===== src/rtl/maze_player_ctrl.sv =====
`default_nettype none
// ============================================================================
// Module   : maze_player_ctrl
// Purpose  : Player-movement controller for the maze game. It queries the
//            level wall ROM with the current tile and decides whether a
//            requested move is legal. It then walks the sprite one pixel per
//            tick across a tile and reports position, move count and goal
//            status.
// Ports    : clk, rst_n          - clock, asynchronous active-low reset
//            btn_up/down/left/right - level move requests
//            tick               - pixel-step enable (1-cycle pulse)
//            restart            - synchronous return to start position
//            q_row, q_col       - wall-ROM query (registered, = current tile)
//            walls              - ROM response {T,B,L,R}, combinational
//            cur_row, cur_col   - current tile
//            player_x, player_y - sprite top-left pixel
//            moving             - high while stepping between tiles
//            bumped             - 1-cycle pulse when a move is refused
//            at_goal            - sticky goal-reached flag
//            move_count         - completed moves, saturating
// Revision : 1.0 - initial release
// ============================================================================
module maze_player_ctrl #(
   parameter int ROW_W     = 5,
   parameter int COL_W     = 5,
   parameter int TILE_PX   = 32,
   parameter int NUM_ROWS  = 25,
   parameter int NUM_COLS  = 25,
   parameter int START_ROW = 1,
   parameter int START_COL = 1,
   parameter int GOAL_ROW  = 23,
   parameter int GOAL_COL  = 23
) (
   input  logic             clk,
   input  logic             rst_n,
   input  logic             btn_up,
   input  logic             btn_down,
   input  logic             btn_left,
   input  logic             btn_right,
   input  logic             tick,
   input  logic             restart,
   output logic [ROW_W-1:0] q_row,
   output logic [COL_W-1:0] q_col,
   input  logic [3:0]       walls,
   output logic [ROW_W-1:0] cur_row,
   output logic [COL_W-1:0] cur_col,
   output logic [9:0]       player_x,
   output logic [9:0]       player_y,
   output logic             moving,
   output logic             bumped,
   output logic             at_goal,
   output logic [15:0]      move_count
);

   typedef enum logic [1:0] {
      S_IDLE   = 2'd0,
      S_LOOKUP = 2'd1,
      S_DECIDE = 2'd2,
      S_STEP   = 2'd3
   } state_t;

   localparam logic [1:0] C_DIR_UP    = 2'd0;
   localparam logic [1:0] C_DIR_DOWN  = 2'd1;
   localparam logic [1:0] C_DIR_LEFT  = 2'd2;
   localparam logic [1:0] C_DIR_RIGHT = 2'd3;

   localparam int                C_PW        = (TILE_PX > 1) ? $clog2(TILE_PX) : 1;
   localparam logic [C_PW-1:0]   C_PIX_LAST  = C_PW'(TILE_PX - 1);
   localparam logic [ROW_W-1:0]  C_START_ROW = ROW_W'(START_ROW);
   localparam logic [COL_W-1:0]  C_START_COL = COL_W'(START_COL);
   localparam logic [ROW_W-1:0]  C_GOAL_ROW  = ROW_W'(GOAL_ROW);
   localparam logic [COL_W-1:0]  C_GOAL_COL  = COL_W'(GOAL_COL);
   localparam logic [ROW_W-1:0]  C_LAST_ROW  = ROW_W'(NUM_ROWS - 1);
   localparam logic [COL_W-1:0]  C_LAST_COL  = COL_W'(NUM_COLS - 1);
   localparam logic [9:0]        C_START_X   = 10'(START_COL * TILE_PX);
   localparam logic [9:0]        C_START_Y   = 10'(START_ROW * TILE_PX);
   localparam logic              C_START_GOAL = (START_ROW == GOAL_ROW) && (START_COL == GOAL_COL);

   state_t            r_state;
   state_t            w_state_nxt;
   logic [1:0]        r_dir;
   logic              r_armed;
   logic [ROW_W-1:0]  r_cur_row;
   logic [COL_W-1:0]  r_cur_col;
   logic [ROW_W-1:0]  r_q_row;
   logic [COL_W-1:0]  r_q_col;
   logic [9:0]        r_px;
   logic [9:0]        r_py;
   logic [C_PW-1:0]   r_pix_cnt;
   logic              r_moving;
   logic              r_bumped;
   logic              r_at_goal;
   logic [15:0]       r_move_count;

   logic              w_any_btn;
   logic [1:0]        w_dir_sel;
   logic              w_wall_bit;
   logic              w_edge_block;
   logic              w_blocked;
   logic              w_accept;
   logic              w_last_tick;
   logic [ROW_W-1:0]  w_next_row;
   logic [COL_W-1:0]  w_next_col;

   assign w_any_btn = btn_up | btn_down | btn_left | btn_right;
   assign w_blocked = w_wall_bit | w_edge_block;

   // Direction decode, wall/edge test and destination tile for the latched move
   always_comb begin
      w_dir_sel    = C_DIR_RIGHT;
      w_wall_bit   = 1'b0;
      w_edge_block = 1'b0;
      w_next_row   = r_cur_row;
      w_next_col   = r_cur_col;
      if (btn_up)        w_dir_sel = C_DIR_UP;
      else if (btn_down) w_dir_sel = C_DIR_DOWN;
      else if (btn_left) w_dir_sel = C_DIR_LEFT;
      case (r_dir)
         C_DIR_UP: begin
            w_wall_bit   = walls[3];
            w_edge_block = (r_cur_row == '0);
            w_next_row   = r_cur_row - ROW_W'(1);
         end
         C_DIR_DOWN: begin
            w_wall_bit   = walls[2];
            w_edge_block = (r_cur_row == C_LAST_ROW);
            w_next_row   = r_cur_row + ROW_W'(1);
         end
         C_DIR_LEFT: begin
            w_wall_bit   = walls[1];
            w_edge_block = (r_cur_col == '0);
            w_next_col   = r_cur_col - COL_W'(1);
         end
         default: begin
            w_wall_bit   = walls[0];
            w_edge_block = (r_cur_col == C_LAST_COL);
            w_next_col   = r_cur_col + COL_W'(1);
         end
      endcase
   end

   // Next-state logic
   always_comb begin
      w_state_nxt = r_state;
      w_accept    = 1'b0;
      w_last_tick = 1'b0;
      case (r_state)
         S_IDLE: begin
            if (!r_at_goal && r_armed && w_any_btn) begin
               w_accept    = 1'b1;
               w_state_nxt = S_LOOKUP;
            end
         end
         S_LOOKUP: w_state_nxt = S_DECIDE;
         S_DECIDE: w_state_nxt = w_blocked ? S_IDLE : S_STEP;
         S_STEP: begin
            if (tick && (r_pix_cnt == C_PIX_LAST)) begin
               w_last_tick = 1'b1;
               w_state_nxt = S_IDLE;
            end
         end
         default: w_state_nxt = S_IDLE;
      endcase
      if (restart) begin
         w_state_nxt = S_IDLE;
         w_accept    = 1'b0;
         w_last_tick = 1'b0;
      end
   end

   always_ff @(posedge clk or negedge rst_n) begin
      if (!rst_n) r_state <= S_IDLE;
      else        r_state <= w_state_nxt;
   end

   // Datapath; restart restores exactly the asynchronous reset image
   always_ff @(posedge clk or negedge rst_n) begin
      if (!rst_n) begin
         r_dir        <= C_DIR_UP;
         r_armed      <= 1'b1;
         r_cur_row    <= C_START_ROW;
         r_cur_col    <= C_START_COL;
         r_q_row      <= C_START_ROW;
         r_q_col      <= C_START_COL;
         r_px         <= C_START_X;
         r_py         <= C_START_Y;
         r_pix_cnt    <= '0;
         r_moving     <= 1'b0;
         r_bumped     <= 1'b0;
         r_at_goal    <= C_START_GOAL;
         r_move_count <= 16'd0;
      end else if (restart) begin
         r_dir        <= C_DIR_UP;
         r_armed      <= 1'b1;
         r_cur_row    <= C_START_ROW;
         r_cur_col    <= C_START_COL;
         r_q_row      <= C_START_ROW;
         r_q_col      <= C_START_COL;
         r_px         <= C_START_X;
         r_py         <= C_START_Y;
         r_pix_cnt    <= '0;
         r_moving     <= 1'b0;
         r_bumped     <= 1'b0;
         r_at_goal    <= C_START_GOAL;
         r_move_count <= 16'd0;
      end else begin
         r_bumped <= 1'b0;
         // Re-arming on full release is what makes a held button a single request
         if (!w_any_btn) r_armed <= 1'b1;
         if (w_accept) begin
            r_dir   <= w_dir_sel;
            r_armed <= 1'b0;
         end
         if (r_state == S_DECIDE) begin
            if (w_blocked) begin
               r_bumped <= 1'b1;
            end else begin
               r_moving  <= 1'b1;
               r_pix_cnt <= '0;
            end
         end
         if ((r_state == S_STEP) && tick) begin
            r_pix_cnt <= r_pix_cnt + C_PW'(1);
            case (r_dir)
               C_DIR_UP:    r_py <= r_py - 10'd1;
               C_DIR_DOWN:  r_py <= r_py + 10'd1;
               C_DIR_LEFT:  r_px <= r_px - 10'd1;
               default:     r_px <= r_px + 10'd1;
            endcase
            if (w_last_tick) begin
               r_cur_row <= w_next_row;
               r_cur_col <= w_next_col;
               r_q_row   <= w_next_row;
               r_q_col   <= w_next_col;
               r_moving  <= 1'b0;
               if (r_move_count != 16'hFFFF) r_move_count <= r_move_count + 16'd1;
               if ((w_next_row == C_GOAL_ROW) && (w_next_col == C_GOAL_COL)) r_at_goal <= 1'b1;
            end
         end
      end
   end

   assign q_row      = r_q_row;
   assign q_col      = r_q_col;
   assign cur_row    = r_cur_row;
   assign cur_col    = r_cur_col;
   assign player_x   = r_px;
   assign player_y   = r_py;
   assign moving     = r_moving;
   assign bumped     = r_bumped;
   assign at_goal    = r_at_goal;
   assign move_count = r_move_count;

endmodule
`default_nettype wire

===== config.mk =====
export PLATFORM = ihp-sg13g2
export DESIGN_NAME = maze_player_ctrl
export DESIGN_NICKNAME = d
export VERILOG_FILES = /design/src/rtl/maze_player_ctrl.sv
export SDC_FILE = /design/constraint.sdc
export NUM_CORES = 1
export LEC_CHECK = 0
export ABC_AREA = 1
export ABC_CLOCK_PERIOD_IN_PS = 2000
export BUFFER_PORTS_ARGS = -buffer_cell sg13g2_buf_2
export CAP_MARGIN = 20
export CORE_ASPECT_RATIO = 0.9
export CORE_MARGIN = 24
export CORE_UTILIZATION = 55
export CTS_CLUSTER_SIZE = 6
export DETAILED_ROUTE_END_ITERATION = 10
export PLACE_DENSITY_LB_ADDON = 0.15
export SLEW_MARGIN = 20
export SYNTH_ARGS = -nofsm -noshare
export SYNTH_HDL_FRONTEND = slang
export SYNTH_SLANG_ARGS = --single-unit

===== constraint.sdc =====
create_clock -name clk -period 2 [get_ports clk]
set_clock_uncertainty 0.15 [all_clocks]
set_input_delay 0.2 -clock clk [delete_from_list [all_inputs] [get_ports clk]]
set_output_delay 0.2 -clock clk [all_outputs]
set_load 0.005 [all_outputs]

==> flow_summary.ini, run 1 <==
[routing]
drc_errors = 0
finalWirelength_um = 14000
wl_per_cell_um = 22.9
final_antenna_net_count = 0
vias_per_cell = 6.02
drt_iter0_drc = 223
dr.pass1.iters = 4
vias = 3690

[synthesis]
synth_ff_type = dfrbpq_1
ys_seq_area_share_pct = 43.0
synth.most_common_cell = nand2_1
netlist_instances = 506
yosys_warnings = 1
yosys-top-cells-count = nand2_1, o21ai_1, inv_1
syn_avg_cell_area_um2 = 13.3
yosysUniqueCellTypes = 31
synth_top_cell_area_share_pct = 43.0
syn_nets = 518
ys_seq_elements = 59
syn_area_um2 = 6720
synth_area_leaders = dfrbpq_1, o21ai_1, nand2_1
yosys.area.top_type = dfrbpq_1

[clock_network]
cts-root-buf = buf_4
htreeDepth = 4
cts.reportedPaths.clkPinSlew_ns = 0.03
cts_max_path_buffers = 2
numCtsBuffers = 17
clock_sinks = 59
clk_latency_ns = 0.33
cts_tree = built

[flow_run]
maxCapViolCount = 0

[cells_and_area]
final.fill_count = 640
area_delta_synth_final_pct = 17.5
regArea_um2 = 2890
final_cells = 613
nets = 622
multi_input_area_um2 = 3230
n_antenna_cell = 0
layout-drive-gt1-share_pct = 17.9

[global_route]
grt_pass1_vias = 3617
grtUsagemetal2_pct = 19.4
grt_max_degree = 17
antenna_found_initial = 0
grt_pass1_wl_um = 22600
use_metal4_pct = 0
grt-busiest-layer = Metal2
grt_overflow_total = 0
globalRoutemetal3Util_pct = 12.6
track_usage_pct = 7.84

[critical_path]
worst-path-max-fanout = 8
arrival_ns = 1.95
crit_path_end_kind = flip-flop
required_ns = 2.06
worst-setup-path-type = in2reg
critPathLaunchType = input pin

[pwr]
combPwrFrac_pct = 26.8
leakage_uw = 0.287
intPower_uw = 2770
swShare_pct = 27.6
powerDensity_nw_per_um2 = 484
p_seq_share_pct = 48.2
irDropWorstVdd_v = 0.00766
power_uw = 3820
switchingPower_uw = 1060
power_frac_clock_pct = 25.0

[sta]
hold_viol = 0
setup-violations-final = 0
slew_viol_final = 0
max_slew_margin_pct = 81.6
fmax_mhz = 530
tns_ns = 0
worst_pin_slew_ns = 0.460
min_period_ns = 1.89
timing.final.crit_share_pct = 94.4
rsz0062_at_grt = no
drv_fanout = 1

[die]
num_tap_cells = 0
start_util_pct = 56.7
row_count = 27
fp.dieW_um = 165
ios = 71
core-area_um2 = 11900
dieArea_um2 = 25100
die_h_um = 153

[worst_hold_path]
hold_path.class = in2reg

[placement]
place_inst = 578
hpwlAfterDp_um = 11000
io_buffer_count = 70
gp_congestion = 0.497

[status]
violations = fanout limit
status = finished with violations
## repair_timing
item / in CTS / in global routing
endpoints found under the hold margin: 8 / 0
setup buffers: 0 / 6
endpoints found under the setup margin: 0 / 14
gates resized for setup: 0 / 3
hold buffers: 7 / 0
## path summary, 6_finish.rpt
check,startpoint,slack (ns),endpoint,depth (start not counted)
worst max-delay path,restart,0.11,r_dir[1]$_DFFE_PN0P_,9
min in group asynchronous,rst_n,0.31,player_x[0]$_DFFE_PN0P_,2
worst min-delay path,btn_left,0.04,r_dir[0]$_DFFE_PN0P_,4
worst max register to register,move_count[0]$_DFFE_PN0P_,0.18,move_count[10]$_DFFE_PN0P_,15
max in group asynchronous,rst_n,0.82,move_count[1]$_DFFE_PN0P_,4
worst min register to register,r_pix_cnt[1]$_DFFE_PN0P_,0.14,r_pix_cnt[1]$_DFFE_PN0P_,2
## worst max-delay path, stage by stage
cell           delay, ns
dlygate4sd3_1       0.36
buf_2               0.12
inv_1               0.05
buf_1               0.18
buf_1               0.21
nand3_1             0.25
a21oi_1             0.14
dlygate4sd3_1       0.40
a21oi_1             0.03
## through the flow
step	area, um2	utilization (%)	hold slack (ns)	setup WS (ns)
global route	7900	66.6	0.0166	0.0103
global placement	7310	61.7	0.130	0.239
CTS	7840	66.2	0.0208	0.0923
detailed placement	7310	61.7	0.130	0.0778
floorplan	6720	-	0.117	0.459
finish	7900	66.6	0.0368	0.112
## flip-flops by register name (all words and copies together) (netlist names)
name and count:
move_count 16, at_goal 1, r_dir 2, q_row 5, r_armed 1, bumped 1
q_col 5, r_state 2, r_pix_cnt 5, moving 1, player_y 10, player_x 10
## metal layers
layer	vias to the layer above	wire length (um)
Metal1	1900	-
Metal2	1682	7310
Metal3	102	6230
Metal4	6	473
Metal5	-	20
## power groups by stage
stage	sequential (uW)	combinational [uW]	clock (uW)
4_1_cts	1840	1020	968
5_1_grt	1860	1150	1030
2_1_floorplan	1830	775	0
6_report	1840	1020	956
3_5_place_dp	1860	993	0
3_3_place_gp	1860	961	0
## cell type report
cell class | count | area share [%]
clock buffers | 17 | 4.96
repair buffers | 110 | 12.6
flip-flops and latches | 59 | 36.6
inverters | 64 | 4.53
multi-input cells | 358 | 40.9
clock inverters | 5 | 0.345
## cells by family after synthesis
group / synth area share, %
AO/OA/AOI/OAI: 17.0
flip-flops: 43.0
multiplexers: 0.270
XOR/XNOR: 4.10
AND/OR/NAND/NOR: 26.7
buffers and inverters: 8.94
## cell usage in the layout, fill, tap and decap left out, types with 9 or more instances in the layout
cell and count:
inv_1 66, nand2_1 73, nor2_1 54, o21ai_1 64
buf_8 16, xnor2_1 14, buf_1 31, a21oi_1 47
buf_2 71, dfrbpq_1 59, nand2_2 9, nand3_1 23
nor2b_1 9, nand2b_1 19
Power figures use the tool's default switching activity.
==> run 2: changes to the inputs <==
Settings changed: CELL_PAD_IN_SITES_DETAIL_PLACEMENT set to 0, CELL_PAD_IN_SITES_GLOBAL_PLACEMENT set to 1, CORE_UTILIZATION 55 to 44, REMOVE_ABC_BUFFERS set to 1.
==> run 2 against run 1 <==
The run still ends with fanout limit unresolved. Via count down 2.7%. Flip-flop and latch count unchanged. Routed wire length is 2.7% higher. Global-route usage down 0.87 points. First-iteration DRC count decreased by 35%. Design area barely moved. Worst hold slack worse by 0.0048 ns. Critical path type unchanged. Critical endpoint unchanged. Largest power group unchanged.
==> flow_summary.ini, run 2 (synthesis results as in run 1) <==
[status]
status = finished with violations
violations = fanout limit

[clock_network]
clock_sinks = 59
htreeDepth = 4
cts_tree = built
clk_latency_ns = 0.33
numCtsBuffers = 17
cts_max_path_buffers = 2
cts-root-buf = buf_4
cts.reportedPaths.clkPinSlew_ns = 0.03

[critical_path]
required_ns = 2.06
worst-path-max-fanout = 8
worstReg2RegEnd = move_count[9]$_DFFE_PN0P_
arrival_ns = 1.89
reg2reg_depth = 15
crit_path_end_kind = flip-flop
r2r-start = move_count[1]$_DFFE_PN0P_
worst-setup-path-type = in2reg
critPathLaunchType = input pin
reg2reg_slack_ns = 0.24

[pwr]
irDropWorstVdd_v = 0.0121
leakage_uw = 0.466
powerDensity_nw_per_um2 = 485

[placement]
hpwlAfterDp_um = 11200
gp_congestion = 0.502
io_buffer_count = 70
placed_area_um2 = 7310

[worst_hold_path]
worstHoldPathCells = 5
hold_path.class = in2reg
min_from = tick
hold-path-endpoint = move_count[15]$_DFFE_PN0P_

[routing]
vias_per_cell = 5.85
final_antenna_net_count = 0
dr.pass1.iters = 4
drt_iter0_drc = 144
drc_errors = 0
finalWirelength_um = 14400
vias = 3589
wl_per_cell_um = 23.5

[global_route]
antenna_found_initial = 0
grt_pass1_vias = 3683
grt_max_degree = 17
grt_pass1_wl_um = 23400
grt_overflow_total = 0
track_usage_pct = 6.97

[cells_and_area]
final_util_pct = 53.6
layout-drive-gt1-share_pct = 18.3
layout_commonest_cell = nand2_1
largest_reg_flops = 16
nets = 622
design_area_um2 = 7900
n_antenna_cell = 0
layout_common_cells = nand2_1, buf_2, inv_1
area_delta_synth_final_pct = 17.6

[sta]
timing.final.crit_share_pct = 91.5
fmax_mhz = 546
max_slew_margin_pct = 79.9
slew_viol_final = 0
min_period_ns = 1.83
worst_pin_slew_ns = 0.503
drv_fanout = 1
tns_ns = 0
hold_viol = 0
setup-violations-final = 0
rsz0062_at_grt = no

[die]
fp.dieW_um = 178
num_tap_cells = 0
ios = 71
row_count = 30
dieArea_um2 = 29500
core-area_um2 = 14800
die_h_um = 165
start_util_pct = 45.6

[flow_run]
maxCapViolCount = 0
## run 2: worst max path at each step
| stage | startpoint | to | cells past startpoint |
|---|---|---|---|
| finish | restart | r_dir[1]$_DFFE_PN0P_ | 8 |
| global route | move_count[1]$_DFFE_PN0P_ | move_count[13]$_DFFE_PN0P_ | 15 |
| CTS | move_count[0]$_DFFE_PN0P_ | move_count[13]$_DFFE_PN0P_ | 15 |
| detailed placement | move_count[0]$_DFFE_PN0P_ | move_count[13]$_DFFE_PN0P_ | 15 |
| global placement | move_count[0]$_DFFE_PN0P_ | move_count[12]$_DFFE_PN0P_ | 15 |
| floorplan | r_dir[1]$_DFFE_PN0P_ | player_x[9]$_DFFE_PN0P_ | 14 |
## run 2: repair_timing
| action | 4_1_cts | 5_1_grt |
|---|---|---|
| setup endpoints to repair | 0 | 13 |
| endpoints found under the hold margin | 10 | 0 |
| gates resized for setup | 0 | 4 |
| hold buffers | 7 | 0 |
| setup buffers | 0 | 6 |
## run 2: where the power goes
| group | internal [uW] | switching, uW |
|---|---|---|
| combinational | 398 | 624 |
| clock | 609 | 354 |
| sequential | 1760 | 83.1 |
| total | 2770 | 1060 |
## run 2: cell type report
type | count | area, um2
Clock buffer | 17 | 392
Timing Repair Buffer | 110 | 1000
Multi-Input combinational cell | 358 | 3230
Inverter | 64 | 357
Clock inverter | 5 | 27.2
Fill cell | 873 | 6850
Sequential cell | 59 | 2890
## run 2: worst max-delay path: stages
cell and delay, ns:
dlygate4sd3_1 0.37, buf_2 0.12, inv_1 0.15, buf_1 0.20, nand3_1 0.26, a21oi_1 0.15, dlygate4sd3_1 0.41, a21oi_1 0.03
## run 2: layer usage
layer / routed length, um / share of wire (%) / up-vias / global-route usage [%]
Metal5: 0 / 0 / - / 0
Metal4: 342 / 2.4 / 0 / 0.156
Metal3: 6610 / 46 / 53 / 11.5
Metal2: 7470 / 52 / 1643 / 16.8
Metal1: - / - / 1893 / -
## run 2: metrics by stage
stage,hold WS [ns],setup slack (ns),std cells,power [uW]
after global placement,0.129,0.166,578,2840
after floorplan,0.103,0.138,481,2550
after global routing,0.0319,0.0166,613,4060
after detailed placement,0.132,0.130,578,2870
final,0.0320,0.170,613,3830
after CTS,0.0143,0.105,607,3850
==> run 3: changes to the inputs <==
Settings changed: GPL_TIMING_DRIVEN set to 0.
==> run 3 against run 2 <==
The flow still finishes with violations (fanout limit). Global-route usage shrank 0.19 points. Design area increased by 2.0%. Count of clock-buffer cells in the layout stayed put. Die area is the same.
==> flow_summary.ini, run 3 (synthesis results as in run 1) <==
[sta]
fmax_mhz = 529
max_slew_margin_pct = 80.6
slew_viol_final = 0
hold_viol = 0
tns_ns = 0
layout_setup_ws_ns = 0.111
drv_fanout = 1
min_period_ns = 1.89
timing.final.crit_share_pct = 94.4
holdWs_ns = 0.0512
setup-violations-final = 0
worst_pin_slew_ns = 0.486

[routing]
vias_per_cell = 5.66
dr.pass1.iters = 4
vias = 3534
wl_per_cell_um = 23.0
drc_errors = 0
finalWirelength_um = 14400
drt_iter0_drc = 141
final_antenna_net_count = 0

[cells_and_area]
area_delta_synth_final_pct = 19.9
multi_input_area_um2 = 3240
final.fill_count = 872
largest_reg_flops = 16
regArea_um2 = 2890
nets = 633
layout-drive-gt1-share_pct = 19.6
final_cells = 624
layout_common_cells = nand2_1, buf_2, inv_1
n_antenna_cell = 0

[critical_path]
crit_end = r_dir[1]$_DFFE_PN0P_
crit_top_cell = buf_1
worst-setup-path-type = in2reg
required_ns = 2.06
reg2reg_depth = 17
worstReg2RegEnd = player_y[9]$_DFFE_PN0P_
crit_chain = dlygate4sd3_1 > buf_2 > buf_1 > inv_1 > buf_1 > buf_1 > nand3_1 > a21oi_1 > dlygate4sd3_1 > a21oi_1
r2r-start = r_dir[1]$_DFFE_PN0P_
crit_path_end_kind = flip-flop
slowest_delay_ns = 0.39
crit_slowest_cell = dlygate4sd3_1
critPathLaunchType = input pin
critPathLaunch = restart
reg2reg_slack_ns = 0.16
worst-path-max-fanout = 8
arrival_ns = 1.94

[worst_hold_path]
hold_path.class = in2reg

[die]
num_tap_cells = 0
start_util_pct = 45.6
die_h_um = 165
core-area_um2 = 14800
row_count = 30
dieArea_um2 = 29500
ios = 71
fp.dieW_um = 178

[placement]
place_inst = 583
hpwlAfterDp_um = 11000
io_buffer_count = 70
pre_cts_slack_ns = -0.234
gp_congestion = 0.499

[pwr]
irDropWorstVdd_v = 0.00938
powerDensity_nw_per_um2 = 485
power_uw = 3910
leakage_uw = 0.458

[global_route]
grt_pass1_wl_um = 22600
grt_max_degree = 17
antenna_found_initial = 0
grt_overflow_total = 0
track_usage_pct = 6.78
grt_pass1_vias = 3585

[status]
status = finished with violations
violations = fanout limit

[clock_network]
cts_tree = built
cts_max_path_buffers = 2
cts.reportedPaths.clkPinSlew_ns = 0.03
htreeDepth = 4
numCtsBuffers = 17
clk_latency_ns = 0.33
clock_sinks = 59
cts-root-buf = buf_4

[flow_run]
maxCapViolCount = 0
## run 3: changes by cell type in the layout (fill, tap and decap cells not counted)
| cell | delta |
|---|---|
| inv_2 | -2 |
| nand2_2 | +1 |
| nor2_1 | -3 |
| nand2_1 | -1 |
| buf_8 | +1 |
| nor2b_1 | +1 |
| nor2b_2 | -1 |
| buf_4 | +6 |
| buf_1 | +4 |
| nor2_2 | +3 |
| inv_4 | +2 |
## run 3: worst max-delay path: cells and delay by family
kind                   cells  cell delay, ns
AO/OA/AOI/OAI              2            0.14
buffers and inverters      7            1.34
AND/OR/NAND/NOR            1            0.25
## run 3: how the worst min path moves through the flow
| stage | start | end | slack [ns] | cells after the start |
|---|---|---|---|---|
| 2_1_floorplan | restart | at_goal$_DFFE_PN0P_ | 0.10 | 1 |
| 3_3_place_gp | r_pix_cnt[1]$_DFFE_PN0P_ | r_pix_cnt[1]$_DFFE_PN0P_ | 0.13 | 2 |
| 3_5_place_dp | r_pix_cnt[1]$_DFFE_PN0P_ | r_pix_cnt[1]$_DFFE_PN0P_ | 0.14 | 2 |
| 4_1_cts | tick | move_count[15]$_DFFE_PN0P_ | 0.05 | 5 |
| 5_1_grt | rst_n | r_state[1]$_DFFE_PN0P_ | 0.05 | 2 |
| 6_report | tick | move_count[15]$_DFFE_PN0P_ | 0.05 | 5 |
## run 3: report_power, final
part,switching (uW),internal (uW)
Sequential,75.1,1760
Clock,352,609
Combinational,648,461
## run 3: metrics by stage
step / instance area [um2] / util (%)
final: 8060 / 54.6
after global routing: 8060 / 54.6
after CTS: 7890 / 53.5
after detailed placement: 7340 / 49.8
after global placement: 7110 / 48.2
after floorplan: 6480 / -
## run 3: repair_timing
action	CTS	global route
endpoints found under the hold margin	4	0
hold buffers	7	0
gates resized for setup	10	15
endpoints found under the setup margin	19	20
setup buffers	1	14
pin swaps	1	6
## run 3: area by class of cell
cell class | count | area share, %
clock buffers | 17 | 4.86
clock inverters | 5 | 0.338
inverters | 64 | 4.52
multi-input cells | 358 | 40.3
flip-flops and latches | 59 | 35.9
repair buffers | 121 | 14.1
## run 3: per-layer routing
layer   track usage (%)  wire [um]  up-vias
Metal1                -          -     1921
Metal2             16.8       7780     1571
Metal3             11.0       6410       42
Metal4                0        188        0
Metal5                0          0        -
